This design was run with a modified .lib file in place of the original IHP SG13G2 PDK's. Gate delays, capacitances and power were changed (see the excerpt below), so these are not the results of the original IHP SG13G2. The PDK's .lef, .gds and wire RC files are unchanged.

**src/rtl/muldiv_pkg.sv**
```systemverilog
// muldiv_pkg: shared definitions for the multiply/divide HI/LO unit.
//   - op encodings presented on the op port
//   - FSM state encodings
//   - divider iteration count helper
package muldiv_pkg;

    localparam logic [2:0] OP_MULT  = 3'd0;
    localparam logic [2:0] OP_MULTU = 3'd1;
    localparam logic [2:0] OP_DIV   = 3'd2;
    localparam logic [2:0] OP_DIVU  = 3'd3;
    localparam logic [2:0] OP_MTHI  = 3'd4;
    localparam logic [2:0] OP_MTLO  = 3'd5;

    // state | meaning
    // IDLE  | waiting for an accepted start; MTHI/MTLO complete here
    // MUL   | shift-add multiply iterations
    // DIV   | restoring divide iterations, one quotient bit per cycle
    // FIX   | sign fix-up, done pulse, HI/LO written on exit
    localparam logic [1:0] ST_IDLE = 2'd0;
    localparam logic [1:0] ST_MUL  = 2'd1;
    localparam logic [1:0] ST_DIV  = 2'd2;
    localparam logic [1:0] ST_FIX  = 2'd3;

    localparam int DIV_ITERS_DEFAULT = 32;

    // Radix-2 division retires one quotient bit per iteration.
    function automatic int div_iters(input int width);
        return width;
    endfunction

endpackage

```
**src/rtl/muldiv_hilo_unit_if.sv**
```systemverilog
// muldiv_hilo_unit_if: EX-stage issue/read bus of the multiply/divide unit.
//   master: EX stage / hazard unit (drives start, op, operands, cancel, rd_req, rd_sel)
//   slave : muldiv_hilo_unit (drives rd_data, busy, stall, done, div_by_zero, hi, lo)
interface muldiv_hilo_unit_if #(
    parameter int WIDTH = 32
);
    logic             start;
    logic [2:0]       op;
    logic [WIDTH-1:0] src_a;
    logic [WIDTH-1:0] src_b;
    logic             cancel;
    logic             rd_req;
    logic             rd_sel;
    logic [WIDTH-1:0] rd_data;
    logic             busy;
    logic             stall;
    logic             done;
    logic             div_by_zero;
    logic [WIDTH-1:0] hi;
    logic [WIDTH-1:0] lo;

    modport master (
        output start, op, src_a, src_b, cancel, rd_req, rd_sel,
        input  rd_data, busy, stall, done, div_by_zero, hi, lo
    );

    modport slave (
        input  start, op, src_a, src_b, cancel, rd_req, rd_sel,
        output rd_data, busy, stall, done, div_by_zero, hi, lo
    );
endinterface

```
**src/rtl/muldiv_hilo_unit_div_iter.sv**
```systemverilog
// div_iter: one restoring-division step.
//   rem_in   : current partial remainder (WIDTH+1 bits, always < divisor)
//   next_bit : next dividend bit shifted in
//   divisor  : divisor magnitude
//   rem_out  : next partial remainder
//   q_bit    : quotient bit produced by this step
module div_iter #(
    parameter int WIDTH = 32
) (
    input  logic [WIDTH:0]   rem_in,
    input  logic             next_bit,
    input  logic [WIDTH-1:0] divisor,
    output logic [WIDTH:0]   rem_out,
    output logic             q_bit
);
    logic [WIDTH+1:0] shifted;
    logic [WIDTH+1:0] diff;

    always_comb begin
        shifted = {rem_in, next_bit};
        diff    = shifted - {2'b00, divisor};
        // No borrow out of the top bit means the divisor fits: keep the difference.
        q_bit   = ~diff[WIDTH+1];
        rem_out = q_bit ? diff[WIDTH:0] : shifted[WIDTH:0];
    end
endmodule

```
**src/rtl/muldiv_hilo_unit.sv**
```systemverilog
// muldiv_hilo_unit: iterative multiply/divide unit with HI/LO registers.
//   clk, rst : clock, synchronous active-high reset
//   bus      : muldiv_hilo_unit_if.slave (issue, cancel, HI/LO read, status)
// Multiply takes MUL_CYCLES+1 cycles, divide WIDTH+1 cycles, start edge to
// HI/LO visible. Operands are converted to magnitudes at acceptance and the
// sign is restored in FIX.
module muldiv_hilo_unit
    import muldiv_pkg::*;
#(
    parameter int WIDTH      = 32,
    parameter int MUL_CYCLES = 4
) (
    input  logic              clk,
    input  logic              rst,
    muldiv_hilo_unit_if.slave bus
);
    localparam int K     = WIDTH / MUL_CYCLES;
    localparam int CNT_W = $clog2(WIDTH);
    localparam int DIV_N = div_iters(WIDTH);

    logic [1:0]         state;
    logic [CNT_W-1:0]   cnt;
    logic [WIDTH-1:0]   hi_q, lo_q;
    logic [2*WIDTH-1:0] acc;
    logic [2*WIDTH-1:0] mcand;
    logic [WIDTH-1:0]   opb;      // multiplier (shifted) or divisor (held)
    logic [WIDTH:0]     rem;
    logic [WIDTH-1:0]   quo;      // dividend bits out, quotient bits in
    logic               is_div, neg_q, neg_r, dbz;

    logic               accept, is_signed, sign_a, sign_b, b_zero;
    logic [WIDTH-1:0]   mag_a, mag_b;
    logic [2*WIDTH-1:0] pp, prod;
    logic [WIDTH:0]     rem_nxt;
    logic               q_bit;
    logic [WIDTH-1:0]   quo_fix, rem_fix;

    always_comb begin
        accept    = bus.start && !bus.cancel && (state == ST_IDLE);
        is_signed = (bus.op == OP_MULT) || (bus.op == OP_DIV);
        sign_a    = is_signed && bus.src_a[WIDTH-1];
        sign_b    = is_signed && bus.src_b[WIDTH-1];
        b_zero    = (bus.src_b == '0);
        mag_a     = sign_a ? -bus.src_a : bus.src_a;
        mag_b     = sign_b ? -bus.src_b : bus.src_b;
        pp        = mcand * {{(2*WIDTH-K){1'b0}}, opb[K-1:0]};
        prod      = neg_q ? -acc : acc;
        quo_fix   = neg_q ? -quo : quo;
        // Divide-by-zero leaves |dividend| in rem; re-applying the dividend
        // sign yields the raw src_a for HI.
        rem_fix   = neg_r ? -rem[WIDTH-1:0] : rem[WIDTH-1:0];
    end

    div_iter #(.WIDTH(WIDTH)) u_div_iter (
        .rem_in   (rem),
        .next_bit (quo[WIDTH-1]),
        .divisor  (opb),
        .rem_out  (rem_nxt),
        .q_bit    (q_bit)
    );

    always_ff @(posedge clk) begin
        if (rst) begin
            state  <= ST_IDLE;
            cnt    <= '0;
            hi_q   <= '0;
            lo_q   <= '0;
            acc    <= '0;
            mcand  <= '0;
            opb    <= '0;
            rem    <= '0;
            quo    <= '0;
            is_div <= 1'b0;
            neg_q  <= 1'b0;
            neg_r  <= 1'b0;
            dbz    <= 1'b0;
        end else begin
            case (state)
                ST_IDLE: begin
                    if (accept) begin
                        case (bus.op)
                            OP_MTHI: hi_q <= bus.src_a;
                            OP_MTLO: lo_q <= bus.src_a;
                            OP_MULT, OP_MULTU: begin
                                acc    <= '0;
                                mcand  <= {{WIDTH{1'b0}}, mag_a};
                                opb    <= mag_b;
                                neg_q  <= sign_a ^ sign_b;
                                neg_r  <= 1'b0;
                                is_div <= 1'b0;
                                dbz    <= 1'b0;
                                cnt    <= CNT_W'(MUL_CYCLES - 1);
                                state  <= ST_MUL;
                            end
                            OP_DIV, OP_DIVU: begin
                                rem    <= '0;
                                quo    <= mag_a;
                                opb    <= mag_b;
                                neg_q  <= (sign_a ^ sign_b) && !b_zero;
                                neg_r  <= sign_a;
                                is_div <= 1'b1;
                                dbz    <= b_zero;
                                cnt    <= CNT_W'(DIV_N - 1);
                                state  <= ST_DIV;
                            end
                            default: ;
                        endcase
                    end
                end
                ST_MUL: begin
                    if (bus.cancel) begin
                        state <= ST_IDLE;
                    end else begin
                        acc   <= acc + pp;
                        mcand <= mcand << K;
                        opb   <= opb >> K;
                        if (cnt == '0) state <= ST_FIX;
                        else           cnt   <= cnt - 1'b1;
                    end
                end
                ST_DIV: begin
                    if (bus.cancel) begin
                        state <= ST_IDLE;
                    end else begin
                        rem <= rem_nxt;
                        quo <= {quo[WIDTH-2:0], q_bit};
                        if (cnt == '0) state <= ST_FIX;
                        else           cnt   <= cnt - 1'b1;
                    end
                end
                ST_FIX: begin
                    state <= ST_IDLE;
                    if (!bus.cancel) begin
                        if (is_div) begin
                            hi_q <= rem_fix;
                            lo_q <= quo_fix;
                        end else begin
                            hi_q <= prod[2*WIDTH-1:WIDTH];
                            lo_q <= prod[WIDTH-1:0];
                        end
                    end
                end
                default: state <= ST_IDLE;
            endcase
        end
    end

    assign bus.busy        = (state != ST_IDLE);
    assign bus.done        = (state == ST_FIX) && !bus.cancel;
    assign bus.div_by_zero = bus.done && dbz;
    assign bus.stall       = bus.busy && (bus.start || bus.rd_req);
    assign bus.rd_data     = bus.rd_sel ? lo_q : hi_q;
    assign bus.hi          = hi_q;
    assign bus.lo          = lo_q;
endmodule

```
**src/flat_wrapper.sv**
```systemverilog
// flat-port wrapper written by rule: the top's interface ports become plain ports
module muldiv_hilo_unit_flat import muldiv_pkg::*;
#(
    parameter int WIDTH      = 32,
    parameter int MUL_CYCLES = 4
)
  (clk, rst, bus_start, bus_op, bus_src_a, bus_src_b, bus_cancel, bus_rd_req, bus_rd_sel, bus_rd_data, bus_busy, bus_stall, bus_done, bus_div_by_zero, bus_hi, bus_lo);
  muldiv_hilo_unit_if #(.WIDTH(WIDTH)) bus_i ();
  input  logic clk;
  input  logic rst;
  input wire logic [$bits(bus_i.start)-1:0] bus_start;
  input wire logic [$bits(bus_i.op)-1:0] bus_op;
  input wire logic [$bits(bus_i.src_a)-1:0] bus_src_a;
  input wire logic [$bits(bus_i.src_b)-1:0] bus_src_b;
  input wire logic [$bits(bus_i.cancel)-1:0] bus_cancel;
  input wire logic [$bits(bus_i.rd_req)-1:0] bus_rd_req;
  input wire logic [$bits(bus_i.rd_sel)-1:0] bus_rd_sel;
  output wire logic [$bits(bus_i.rd_data)-1:0] bus_rd_data;
  output wire logic [$bits(bus_i.busy)-1:0] bus_busy;
  output wire logic [$bits(bus_i.stall)-1:0] bus_stall;
  output wire logic [$bits(bus_i.done)-1:0] bus_done;
  output wire logic [$bits(bus_i.div_by_zero)-1:0] bus_div_by_zero;
  output wire logic [$bits(bus_i.hi)-1:0] bus_hi;
  output wire logic [$bits(bus_i.lo)-1:0] bus_lo;
  assign bus_i.start = bus_start;
  assign bus_i.op = bus_op;
  assign bus_i.src_a = bus_src_a;
  assign bus_i.src_b = bus_src_b;
  assign bus_i.cancel = bus_cancel;
  assign bus_i.rd_req = bus_rd_req;
  assign bus_i.rd_sel = bus_rd_sel;
  assign bus_rd_data = bus_i.rd_data;
  assign bus_busy = bus_i.busy;
  assign bus_stall = bus_i.stall;
  assign bus_done = bus_i.done;
  assign bus_div_by_zero = bus_i.div_by_zero;
  assign bus_hi = bus_i.hi;
  assign bus_lo = bus_i.lo;
  muldiv_hilo_unit #(.WIDTH(WIDTH), .MUL_CYCLES(MUL_CYCLES)) u_core (.clk(clk), .rst(rst), .bus(bus_i));
endmodule
```
**config.mk**
```make
export PLATFORM = ihp-sg13g2
export DESIGN_NAME = muldiv_hilo_unit_flat
export DESIGN_NICKNAME = d
export VERILOG_FILES = /design/src/rtl/muldiv_pkg.sv /design/src/rtl/muldiv_hilo_unit_if.sv /design/src/rtl/muldiv_hilo_unit_div_iter.sv /design/src/rtl/muldiv_hilo_unit.sv /design/src/flat_wrapper.sv
export SDC_FILE = /design/constraint.sdc
export NUM_CORES = 2
export LEC_CHECK = 0
export ABC_AREA = 1
export BUFFER_PORTS_ARGS = -buffer_cell sg13g2_buf_2
export CAP_MARGIN = 5
export CORE_ASPECT_RATIO = 0.8
export CORE_MARGIN = 30
export CORE_UTILIZATION = 60
export DETAILED_ROUTE_END_ITERATION = 6
export LIB_FILES = /design/modified/sg13g2_stdcell_typ_1p20V_25C.lib
export PLACE_DENSITY = 0.78
export SLEW_MARGIN = 20
export SYNTH_ARGS = -nofsm -noshare
export SYNTH_HDL_FRONTEND = slang
export SYNTH_SLANG_ARGS = --single-unit
```
**constraint.sdc**
```tcl
create_clock -name clk -period 18.72 [get_ports clk]
set_input_delay 1.872 -clock clk [delete_from_list [all_inputs] [get_ports clk]]
set_output_delay 1.872 -clock clk [all_outputs]
set_load 0.02 [all_outputs]
```
**ihp-sg13g2_excerpts/config.mk**
```make
# From ihp-sg13g2/config.mk (excerpt)
# The design's config.mk overrides what is set with ?=.
export DONT_USE_CELLS += \
sg13g2_lgcp_1 \
sg13g2_sighold \
sg13g2_slgcp_1 \
sg13g2_dfrbp_2
export IO_PLACER_V ?= Metal2
export IO_PLACER_H ?= Metal3
export MIN_ROUTING_LAYER    ?= Metal2
export MAX_ROUTING_LAYER    ?= Metal5
```
**ihp-sg13g2_excerpts/tech.lef**
```lef
# From ihp-sg13g2/lef/sg13g2_tech.lef (excerpt)
LAYER Metal1
  TYPE ROUTING ;
  DIRECTION HORIZONTAL ;
  PITCH 0.42 ;
  WIDTH 0.16 ;
END Metal1
LAYER Metal2
  TYPE ROUTING ;
  DIRECTION VERTICAL ;
  PITCH 0.48 ;
  WIDTH 0.20 ;
END Metal2
LAYER Metal3
  TYPE ROUTING ;
  DIRECTION HORIZONTAL ;
  PITCH 0.42 ;
  WIDTH 0.20 ;
END Metal3
LAYER Metal4
  TYPE ROUTING ;
  DIRECTION VERTICAL ;
  PITCH 0.48 ;
  WIDTH 0.20 ;
END Metal4
LAYER Metal5
  TYPE ROUTING ;
  DIRECTION HORIZONTAL ;
  PITCH 0.42 ;
  WIDTH 0.20 ;
END Metal5
# From ihp-sg13g2/lef/sg13g2_stdcell.lef (excerpt)
SITE CoreSite
  CLASS CORE ;
  SIZE 0.48 BY 3.78 ;
END CoreSite
```
**ihp-sg13g2_excerpts/setRC.tcl**
```tcl
# From ihp-sg13g2/setRC.tcl (excerpt)
# kohm/um and pF/um, for estimates until the routed wires are extracted.
set_layer_rc -layer Metal2 -resistance 2.53519E-03 -capacitance 1.69121E-04
set_layer_rc -layer Metal3 -resistance 1.54329E-03 -capacitance 1.82832E-04
set_layer_rc -layer Metal4 -resistance 6.31424E-04 -capacitance 1.66454E-04
set_layer_rc -layer Metal5 -resistance 6.84051E-04 -capacitance 8.57431E-05
set_wire_rc -signal -resistance 2.07259E-03 -capacitance 1.73072E-04
set_wire_rc -clock -resistance 2.48603E-03 -capacitance 1.44812E-04
```
**ihp-sg13g2_excerpts/modified/cells.lib**
```liberty
/* Modified .lib (not the original IHP SG13G2 values) */
/* An excerpt, not the whole library; the values are the modified ones that the flow read. Cells:
   for some kinds of gate, the type with the most total area after synthesis. Some cells of the
   worst setup path after synthesis are included. Delay tables are given for some arcs of that path,
   cut to the rows and columns near its slews and loads. The other tables are samples, cut to their
   first index points. Everything else is left out. */
/* /design/modified/sg13g2_stdcell_typ_1p20V_25C.lib (modified) */
library (sg13g2_stdcell_typ_1p20V_25C) {
  delay_model : table_lookup;
  capacitive_load_unit (1,pf);
  leakage_power_unit : "1pW";
  time_unit : "1ns";
  voltage_unit : "1V";
  input_threshold_pct_fall : 50;
  input_threshold_pct_rise : 50;
  nom_voltage : 1.2;
  output_threshold_pct_fall : 50;
  output_threshold_pct_rise : 50;
  slew_lower_threshold_pct_fall : 20;
  slew_lower_threshold_pct_rise : 20;
  slew_upper_threshold_pct_fall : 80;
  slew_upper_threshold_pct_rise : 80;
  power_lut_template (POWER_7x7ds1) {
    variable_1 : input_transition_time;
    variable_2 : total_output_net_capacitance;
  }
  lu_table_template (TIMING_DELAY_7x7ds1) {
    variable_1 : input_net_transition;
    variable_2 : total_output_net_capacitance;
  }
  power_lut_template (passive_POWER_7x1ds1) {
    variable_1 : input_transition_time;
  }
  cell (sg13g2_a21oi_1) {
    area : 9.072;
    cell_leakage_power : 65.2519;
    pin (Y) {
      direction : "output";
      function : "!((A1*A2)+B1)";
      internal_power () {
        related_pin : "B1";
        rise_power (POWER_7x7ds1) {
          index_1 ("0.0186, 0.0966");
          index_2 ("0.001, 0.0234");
          values ( \
            "0.00229297, 0.00275047", \
            "0.00223219, 0.00249601" \
          );
        }
      }
    }
    pin (A1) {
      direction : "input";
      capacitance : 0.00346601;
    }
    pin (A2) {
      direction : "input";
      capacitance : 0.00350691;
    }
    pin (B1) {
      direction : "input";
      capacitance : 0.00331003;
    }
  }
  cell (sg13g2_a21oi_2) {
    area : 14.5152;
    pin (Y) {
      direction : "output";
      function : "!((A1*A2)+B1)";
      timing () {
        related_pin : "A1";
        timing_sense : negative_unate;
        timing_type : combinational;
        cell_rise (TIMING_DELAY_7x7ds1) {
          index_1 ("0.0186, 0.0966, 0.174");
          index_2 ("0.001, 0.0468");
          values ( \
            "0.0452506, 0.189231", \
            "0.0713358, 0.223547", \
            "0.085054, 0.252302" \
          );
        }
      }
    }
    pin (A1) {
      direction : "input";
      capacitance : 0.006685;
    }
    pin (A2) {
      direction : "input";
      capacitance : 0.00699232;
    }
    pin (B1) {
      direction : "input";
      capacitance : 0.00648613;
    }
  }
  cell (sg13g2_and2_1) {
    area : 9.072;
    cell_leakage_power : 78.4377;
    pin (X) {
      direction : "output";
      function : "(A*B)";
      timing () {
        related_pin : "A";
        timing_sense : positive_unate;
        timing_type : combinational;
        cell_rise (TIMING_DELAY_7x7ds1) {
          index_1 ("0.0186, 0.0966");
          index_2 ("0.001, 0.0234, 0.039");
          values ( \
            "0.106076, 0.216131, 0.286056", \
            "0.15758, 0.269192, 0.338995" \
          );
        }
      }
    }
    pin (A) {
      direction : "input";
      capacitance : 0.00251713;
    }
    pin (B) {
      direction : "input";
      capacitance : 0.00251076;
    }
  }
  cell (sg13g2_buf_1) {
    area : 7.2576;
    cell_leakage_power : 66.1902;
    pin (X) {
      direction : "output";
      function : "A";
    }
    pin (A) {
      direction : "input";
      capacitance : 0.0028066;
    }
  }
  cell (sg13g2_buf_4) {
    area : 14.5152;
    pin (X) {
      direction : "output";
      function : "A";
      timing () {
        related_pin : "A";
        timing_sense : positive_unate;
        timing_type : combinational;
        cell_fall (TIMING_DELAY_7x7ds1) {
          index_1 ("0.0186, 0.0966, 0.174");
          index_2 ("0.001, 0.0936");
          values ( \
            "0.0793046, 0.16084", \
            "0.126803, 0.20962", \
            "0.158147, 0.243613" \
          );
        }
      }
    }
    pin (A) {
      direction : "input";
      capacitance : 0.00459067;
    }
  }
  cell (sg13g2_dfrbpq_1) {
    area : 48.9888;
    cell_leakage_power : 372.677;
    pin (Q) {
      direction : "output";
      function : "IQ";
      timing () {
        related_pin : "CLK";
        timing_sense : non_unate;
        timing_type : rising_edge;
        cell_fall (TIMING_DELAY_7x7ds1) {
          index_1 ("0.0186, 0.0966");
          index_2 ("0.001, 0.0234, 0.039");
          values ( \
            "0.140399, 0.190297, 0.221795", \
            "0.174624, 0.224636, 0.256259" \
          );
        }
      }
    }
    pin (CLK) {
      direction : "input";
      capacitance : 0.00376676;
      internal_power () {
        rise_power (passive_POWER_7x1ds1) {
          index_1 ("0.0186, 0.0966");
          values ( \
            "0.00839557, 0.00810198" \
          );
        }
      }
    }
    pin (D) {
      direction : "input";
      capacitance : 0.00193068;
    }
    pin (RESET_B) {
      direction : "input";
      capacitance : 0.00691786;
    }
    ff (IQ,IQN) {
      clear : "RESET_B'";
      clocked_on : "CLK";
      next_state : "D";
    }
  }
  cell (sg13g2_inv_1) {
    area : 5.4432;
    cell_leakage_power : 29.6115;
    pin (Y) {
      direction : "output";
      function : "!(A)";
    }
    pin (A) {
      direction : "input";
      capacitance : 0.00392841;
    }
  }
  cell (sg13g2_inv_2) {
    area : 7.2576;
    pin (Y) {
      direction : "output";
      function : "!(A)";
      timing () {
        related_pin : "A";
        timing_sense : negative_unate;
        timing_type : combinational;
        cell_rise (TIMING_DELAY_7x7ds1) {
          index_1 ("0.0186, 0.0966");
          index_2 ("0.001, 0.0468");
          values ( \
            "0.0230675, 0.10875", \
            "0.0434259, 0.163464" \
          );
        }
      }
    }
    pin (A) {
      direction : "input";
      capacitance : 0.00777459;
    }
  }
  cell (sg13g2_mux2_1) {
    area : 18.144;
    cell_leakage_power : 113.316;
    pin (X) {
      direction : "output";
      function : "(!S*A0)+(S*A1)";
      timing () {
        related_pin : "A0";
        timing_sense : positive_unate;
        timing_type : combinational;
        cell_rise (TIMING_DELAY_7x7ds1) {
          index_1 ("0.0186, 0.0966, 0.174");
          index_2 ("0.001, 0.0234, 0.039");
          values ( \
            "0.093315, 0.176728, 0.229158", \
            "0.135262, 0.219067, 0.271612", \
            "0.163806, 0.248666, 0.30138" \
          );
        }
      }
    }
    pin (A0) {
      direction : "input";
      capacitance : 0.00330885;
    }
    pin (A1) {
      direction : "input";
      capacitance : 0.00343269;
    }
    pin (S) {
      direction : "input";
      capacitance : 0.00600987;
    }
  }
  cell (sg13g2_nand2_1) {
    area : 7.2576;
    cell_leakage_power : 41.4353;
    pin (Y) {
      direction : "output";
      function : "!(A*B)";
      internal_power () {
        related_pin : "B";
        rise_power (POWER_7x7ds1) {
          index_1 ("0.0186, 0.0966");
          index_2 ("0.001, 0.0234");
          values ( \
            "0.00126598, 0.00136173", \
            "0.00116697, 0.00127338" \
          );
        }
      }
    }
    pin (A) {
      direction : "input";
      capacitance : 0.00300137;
    }
    pin (B) {
      direction : "input";
      capacitance : 0.00309724;
    }
  }
  cell (sg13g2_nand4_1) {
    area : 10.8864;
    pin (Y) {
      direction : "output";
      function : "!(A*B*C*D)";
      timing () {
        related_pin : "A";
        timing_sense : negative_unate;
        timing_type : combinational;
        cell_fall (TIMING_DELAY_7x7ds1) {
          index_1 ("0.0966, 0.174, 0.3294");
          index_2 ("0.001, 0.0234");
          values ( \
            "0.115764, 0.374606", \
            "0.141367, 0.420816", \
            "0.17801, 0.504325" \
          );
        }
      }
    }
    pin (A) {
      direction : "input";
      capacitance : 0.00298587;
    }
    pin (B) {
      direction : "input";
      capacitance : 0.00313075;
    }
    pin (C) {
      direction : "input";
      capacitance : 0.00315023;
    }
    pin (D) {
      direction : "input";
      capacitance : 0.00311931;
    }
  }
  cell (sg13g2_nor2_1) {
    area : 7.2576;
    cell_leakage_power : 51.4126;
    pin (Y) {
      direction : "output";
      function : "!(A+B)";
    }
    pin (A) {
      direction : "input";
      capacitance : 0.00392248;
    }
    pin (B) {
      direction : "input";
      capacitance : 0.00376559;
    }
  }
  cell (sg13g2_nor2_2) {
    area : 10.8864;
    pin (Y) {
      direction : "output";
      function : "!(A+B)";
      timing () {
        related_pin : "B";
        timing_sense : negative_unate;
        timing_type : combinational;
        cell_rise (TIMING_DELAY_7x7ds1) {
          index_1 ("0.0186, 0.0966, 0.174, 0.3294");
          index_2 ("0.001, 0.0234");
          values ( \
            "0.0444171, 0.142024", \
            "0.0737664, 0.190536", \
            "0.0888688, 0.231107", \
            "0.109813, 0.293146" \
          );
        }
      }
    }
    pin (A) {
      direction : "input";
      capacitance : 0.00748628;
    }
    pin (B) {
      direction : "input";
      capacitance : 0.00722957;
    }
  }
  cell (sg13g2_o21ai_1) {
    area : 9.072;
    cell_leakage_power : 58.2544;
    pin (Y) {
      direction : "output";
      function : "!((A1+A2)*B1)";
      timing () {
        related_pin : "A2";
        timing_sense : negative_unate;
        timing_type : combinational;
        cell_rise (TIMING_DELAY_7x7ds1) {
          index_1 ("0.0186, 0.0966");
          index_2 ("0.001, 0.0234");
          values ( \
            "0.0935741, 0.346182", \
            "0.140636, 0.403187" \
          );
        }
      }
    }
    pin (A1) {
      direction : "input";
      capacitance : 0.00350641;
    }
    pin (A2) {
      direction : "input";
      capacitance : 0.00347422;
    }
    pin (B1) {
      direction : "input";
      capacitance : 0.00333802;
    }
  }
  cell (sg13g2_or2_1) {
    area : 9.072;
    cell_leakage_power : 62.0433;
    pin (X) {
      direction : "output";
      function : "(A+B)";
      timing () {
        related_pin : "A";
        timing_sense : positive_unate;
        timing_type : combinational;
        cell_rise (TIMING_DELAY_7x7ds1) {
          index_1 ("0.0186, 0.0966, 0.174");
          index_2 ("0.001, 0.0234, 0.039");
          values ( \
            "0.0580577, 0.126011, 0.170747", \
            "0.0963363, 0.164829, 0.209619", \
            "0.121022, 0.19041, 0.235158" \
          );
        }
      }
    }
    pin (A) {
      direction : "input";
      capacitance : 0.00328344;
    }
    pin (B) {
      direction : "input";
      capacitance : 0.00305517;
    }
  }
  cell (sg13g2_tiehi) {
    area : 7.2576;
    cell_leakage_power : 28.4524;
    pin (L_HI) {
      direction : "output";
      function : "1";
    }
  }
  cell (sg13g2_xnor2_1) {
    area : 14.5152;
    cell_leakage_power : 140.232;
    pin (Y) {
      direction : "output";
      function : "!(A^B)";
      timing () {
        related_pin : "A";
        timing_sense : non_unate;
        timing_type : combinational;
        cell_rise (TIMING_DELAY_7x7ds1) {
          index_1 ("0.0186, 0.0966");
          index_2 ("0.001, 0.0234");
          values ( \
            "0.083226, 0.285215", \
            "0.125365, 0.334432" \
          );
        }
      }
    }
    pin (A) {
      direction : "input";
      capacitance : 0.00584666;
    }
    pin (B) {
      direction : "input";
      capacitance : 0.00529184;
    }
  }
}
```
(results with the modified .lib)
# == The excerpt's cells in the synthesized netlist ==
# synth_cell_usage
cell_type,count,total_area_um2
dfrbpq_1,300,14696.6
a21oi_1,1044,9471.2
nand2_1,1219,8847.0
xnor2_1,523,7591.4
nor2_1,598,4340.0
o21ai_1,478,4336.4
inv_1,642,3494.5
buf_1,391,2837.7
or2_1,27,244.9
nor2_2,16,174.2
and2_1,11,99.8
buf_4,6,87.1
a21oi_2,3,43.5
mux2_1,2,36.3
nand4_1,3,32.7
inv_2,1,7.3
tiehi,1,7.3
other types (16),1052,11517.1
total,6317,67865.1

# == Worst setup path after synthesis, arc by arc ==
# OpenSTA, ideal clock, no wires.
# synth_launch
path_type,register -> register
launch_clk_at_ns,0.0000
# synth_arcs
cell_type,pins,edge_in_out,input_slew_ns,load_cap_pF,arc_delay_ns
dfrbpq_1,CLK->Q,rise->fall,0.0000,0.0208,0.1763
buf_16,A->X,fall->fall,0.0648,0.0248,0.1135
nor2_2,B->Y,fall->rise,0.0282,0.0155,0.1127
nand4_1,A->Y,rise->fall,0.1185,0.0044,0.1631
buf_4,A->X,fall->fall,0.1389,0.0163,0.1579
nor3_2,C->Y,fall->rise,0.0407,0.0121,0.1480
nand3_1,A->Y,rise->fall,0.1626,0.0131,0.2391
nor2_2,B->Y,fall->rise,0.2065,0.0119,0.1668
nand2_2,A->Y,rise->fall,0.1396,0.0100,0.1135
nor2_2,B->Y,fall->rise,0.0858,0.0069,0.0997
nand3_1,A->Y,rise->fall,0.0830,0.0131,0.2000
nor2_2,B->Y,fall->rise,0.1897,0.0119,0.1624
(+26 left out),--,--,--,--,--
nand2_2,A->Y,rise->fall,0.1120,0.0106,0.1076
inv_2,A->Y,fall->rise,0.0820,0.0096,0.0609
nand2_2,A->Y,rise->fall,0.0494,0.0164,0.1010
nor2_2,B->Y,fall->rise,0.0925,0.0168,0.1542
nand2_2,A->Y,rise->fall,0.1370,0.0044,0.0900
buf_4,A->X,fall->fall,0.0643,0.0270,0.1302
o21ai_1,A2->Y,fall->rise,0.0465,0.0058,0.1652
nand2b_1,A_N->Y,rise->rise,0.1743,0.0059,0.1684
nand2_2,A->Y,rise->fall,0.0587,0.0057,0.0694
nand2_2,A->Y,fall->rise,0.0514,0.0059,0.0506
nand2_2,A->Y,rise->fall,0.0602,0.0068,0.0736
a21oi_2,A1->Y,fall->rise,0.0698,0.0019,0.0654
# synth_capture
arrival_time_ns,6.7983
t_required_ns,18.6044
setup_slack_ns,11.8060

(results with the modified .lib)
==> metrics.md <==
| Metric | Value |
|---|---|
| Number of global-route vias before repair | `39200` |
| DR pass1 iterations | `7` |
| Netlist Area Pre-Place | `67900 µm²` |
| Min-delay worst type | `flip-flop to flip-flop` |
| RePlAce Congestion | `0.553` |
| Max Slew Vio Count | `0` |
| Vias | `41500` |
| Max-fanout violation count | `0` |
| Clock-pin transition on the worst setup and hold timing paths | `40 ps` |
| CP startpoint kind | `flip-flop` |
| Final WL | `172000 µm` |
| Share of layout cells above drive strength 1 | `3.93%` |
| Setup_tns | `0 ps` |
| Number of DRC markers in iteration 0 | `2644` |
| CP top delay family | `simple AND/OR/NAND/NOR gates` |
| Total Routing Usage GR | `13.7%` |
| Num Clock Sinks | `300` |
| Final hold violation count | `0` |
| CP max stage cell | `nand4_1` |
| H-tree Lvls | `3` |
| Register area | `14700 µm²` |
| Hold Slack | `293 ps` |
| Nature of the critical path endpoint | `flip-flop` |
| Avg Synthesized Cell Area | `10.7 µm²` |
| Most used DFF post-synth | `dfrbpq_1` |
| Final critical-path share of the clock period | `46.7%` |
| Crit path time final | `8740 ps` |
| Setup-failing EPs final | `0` |
| Outcome | `finished clean` |
| # Post-CTS Setup Buffers | `0` |
| Post-DRT Antenna Nets | `0` |
| Tap Cells | `0` |
| TritonCTS clock tree | `done` |
| PnR worst setup slack | `9980 ps` |
| Core region area | `112000 µm²` |
| Reg2Reg Setup Slack | `9980 ps` |
| Seq cells post-synth | `300` |
| DP Wirelength | `145000 µm` |
| CP max stage delay | `380 ps` |
| Via density | `6.08` |
| Chip Height | `361 µm` |
| Largest area contributor in the netlist | `dfrbpq_1` |
| Synth top area share | `21.7%` |
| Antenna violations before repair | `0` |
| Cells after Synth | `6317` |
| Count leader, synth | `nand2_1` |
| Die W | `436 µm` |
| Max Fanout on Critical Path | `6` |
| Largest net degree at the start of global routing | `9` |
| Seq/Total Area, Yosys | `21.7%` |
| Reg-to-reg critical path endpoint | `u_core.bus.hi[27]` |
| Worst-Skew Late Latency | `410 ps` |
| MaxCap Viol Count | `0` |
| CTS buffer count | `47` |
| Post-CTS sizing | `0` |
| Most frequent CP cell | `nand2_2` |
| RSZ-0062 raised after global routing | `no` |
| Die area | `157000 µm²` |
| Pwr/cell area | `23.1 nW/µm²` |
| Fin Clk Skew | `15.2 ps` |
| DRC | `0` |
| Most common library cells after synthesis | `nand2_1 (1219), a21oi_1 (1044), inv_1 (642), nor2_1 (598), xnor2_1 (523)` |
| Avg WL per Cell | `25.3 µm` |
| NumNets Final | `6885` |
| Top cells by area, synth | `dfrbpq_1 (22%), a21oi_1 (14%), nand2_1 (13%)` |
| Hold_buf cts | `0` |
| Total gr overflow | `0` |
| Worst EP arrival | `9030 ps` |
| Lkg Pwr | `1.41 µW` |
| Rows | `79` |
| Cell count of the worst reg-to-reg path | `46` |
| Worst setup path category | `flip-flop to flip-flop` |
| WP data required | `19000 ps` |
| Worst slack, placed | `10210 ps` |
| I/O pin count | `173` |
| Hold path startpoint | `u_core.cnt[1]` |
| Least-Margin Pin Slew | `751 ps` |
| Initial Util | `60.5%` |
| Synth Warn # | `1` |
| Netlist cell types | `33` |
| Clk root buf | `buf_16` |
| Fillers | `6309` |
| Peak VDD IR | `1.63 mV` |
| Hold Path Depth | `1` |
| Multi-input logic area | `46600 µm²` |
| Max Buffers Root-to-Sink | `3` |
| Ant diodes | `0` |
| Maximum clock frequency | `114 MHz` |
| Worst r2r src | `u_core.acc[1]` |
| Global-route wire length before repair | `261000 µm` |
| Rel. slew slack | `70.0%` |
| Hold Path Sink | `u_core.cnt[1]` |
| Buf+Inv Stages, Crit Path | `1` |
| Area delta synth->final | `8.37%` |
| IO buf count | `172` |
final cells by class:
class                   instances  share of cell area [%]
inverters                     643                    4.76
clock inverters                 1                  0.0148
multi-input cells            4963                    63.3
flip-flops and latches        300                    20.0
clock buffers                  49                    3.02
repair buffers                557                    5.92
tie cells                     300                    2.96
worst max path at each step:
stage                  startpoint                end  slack, ps  cells after the start
finish              u_core.acc[1]  u_core.bus.hi[27]       9980                     46
detailed placement  u_core.acc[1]  u_core.bus.hi[27]      10210                     46
floorplan           u_core.acc[1]  u_core.bus.hi[27]      11810                     49
global route        u_core.acc[1]  u_core.bus.hi[27]       9110                     46
CTS                 u_core.acc[1]  u_core.bus.hi[27]      10140                     46
global placement    u_core.acc[1]  u_core.bus.hi[27]      10570                     46
layer usage:
| layer | track usage (%) | up-vias | routed length [µm] |
|---|---|---|---|
| Metal1 | - | 21200 | - |
| Metal5 | 0.147 | - | 682 |
| Metal2 | 30.4 | 18500 | 77700 |
| Metal3 | 23.9 | 1748 | 81000 |
| Metal4 | 0.936 | 45 | 13100 |
placed cells by master, fill, tap and decap left out, drive strengths merged, types with 3 or more instances in the layout:
| master | n |
|---|---|
| nand2 | 1240 |
| a21oi | 1047 |
| inv | 644 |
| nor2 | 614 |
| buf | 606 |
| xnor2 | 523 |
| o21ai | 478 |
| dfrbpq | 300 |
| tiehi | 300 |
| nor2b | 235 |
| nand3 | 216 |
| xor2 | 201 |
| nand2b | 102 |
| a21o | 91 |
| nor3 | 63 |
| a221oi | 48 |
| nand3b | 38 |
| or2 | 27 |
| a22oi | 18 |
| and2 | 11 |
| nor4 | 4 |
| nand4 | 3 |
power breakdown:
group	internal, µW	switching, µW	total, µW
Clock	400	260	661
Combinational	91.7	232	324
Sequential	686	23.8	710
stage by stage:
step	instance area, µm²	util (%)	std cells	power [µW]
CTS	73500	65.6	6813	1680
global placement	71300	63.6	6763	1020
finish	73500	65.6	6813	1700
floorplan	70000	-	6616	933
global route	73500	65.6	6813	1750
detailed placement	71300	63.6	6763	1030
logic make-up after synthesis:
group	Yosys count	share of synthesized area, %
and+or+nand+nor	2555	29.7
AOI/OAI and AO/OA	1682	23.4
buffers and inverters	1053	9.70
xor gates and xnor gates	724	15.5
DFF	300	21.7
muxes	2	0.0535
other	1	0.0107
worst register-to-register path: cells and delay by family (launching register included):
family | cells | stage delay (ps)
compound gates | 2 | 350
buf+inv | 1 | 70
flops | 1 | 220
simple gates | 43 | 7970
flip-flops by register name (all words and copies together), names as in the netlist, 2 cells and up:
name	cells
u_core.mcand	64
u_core.bus.lo	32
u_core.rem	33
u_core.quo	32
u_core.opb	32
u_core.cnt	5
u_core.acc	64
u_core.state	2
u_core.bus.hi	32
Power figures use the tool's default switching activity.
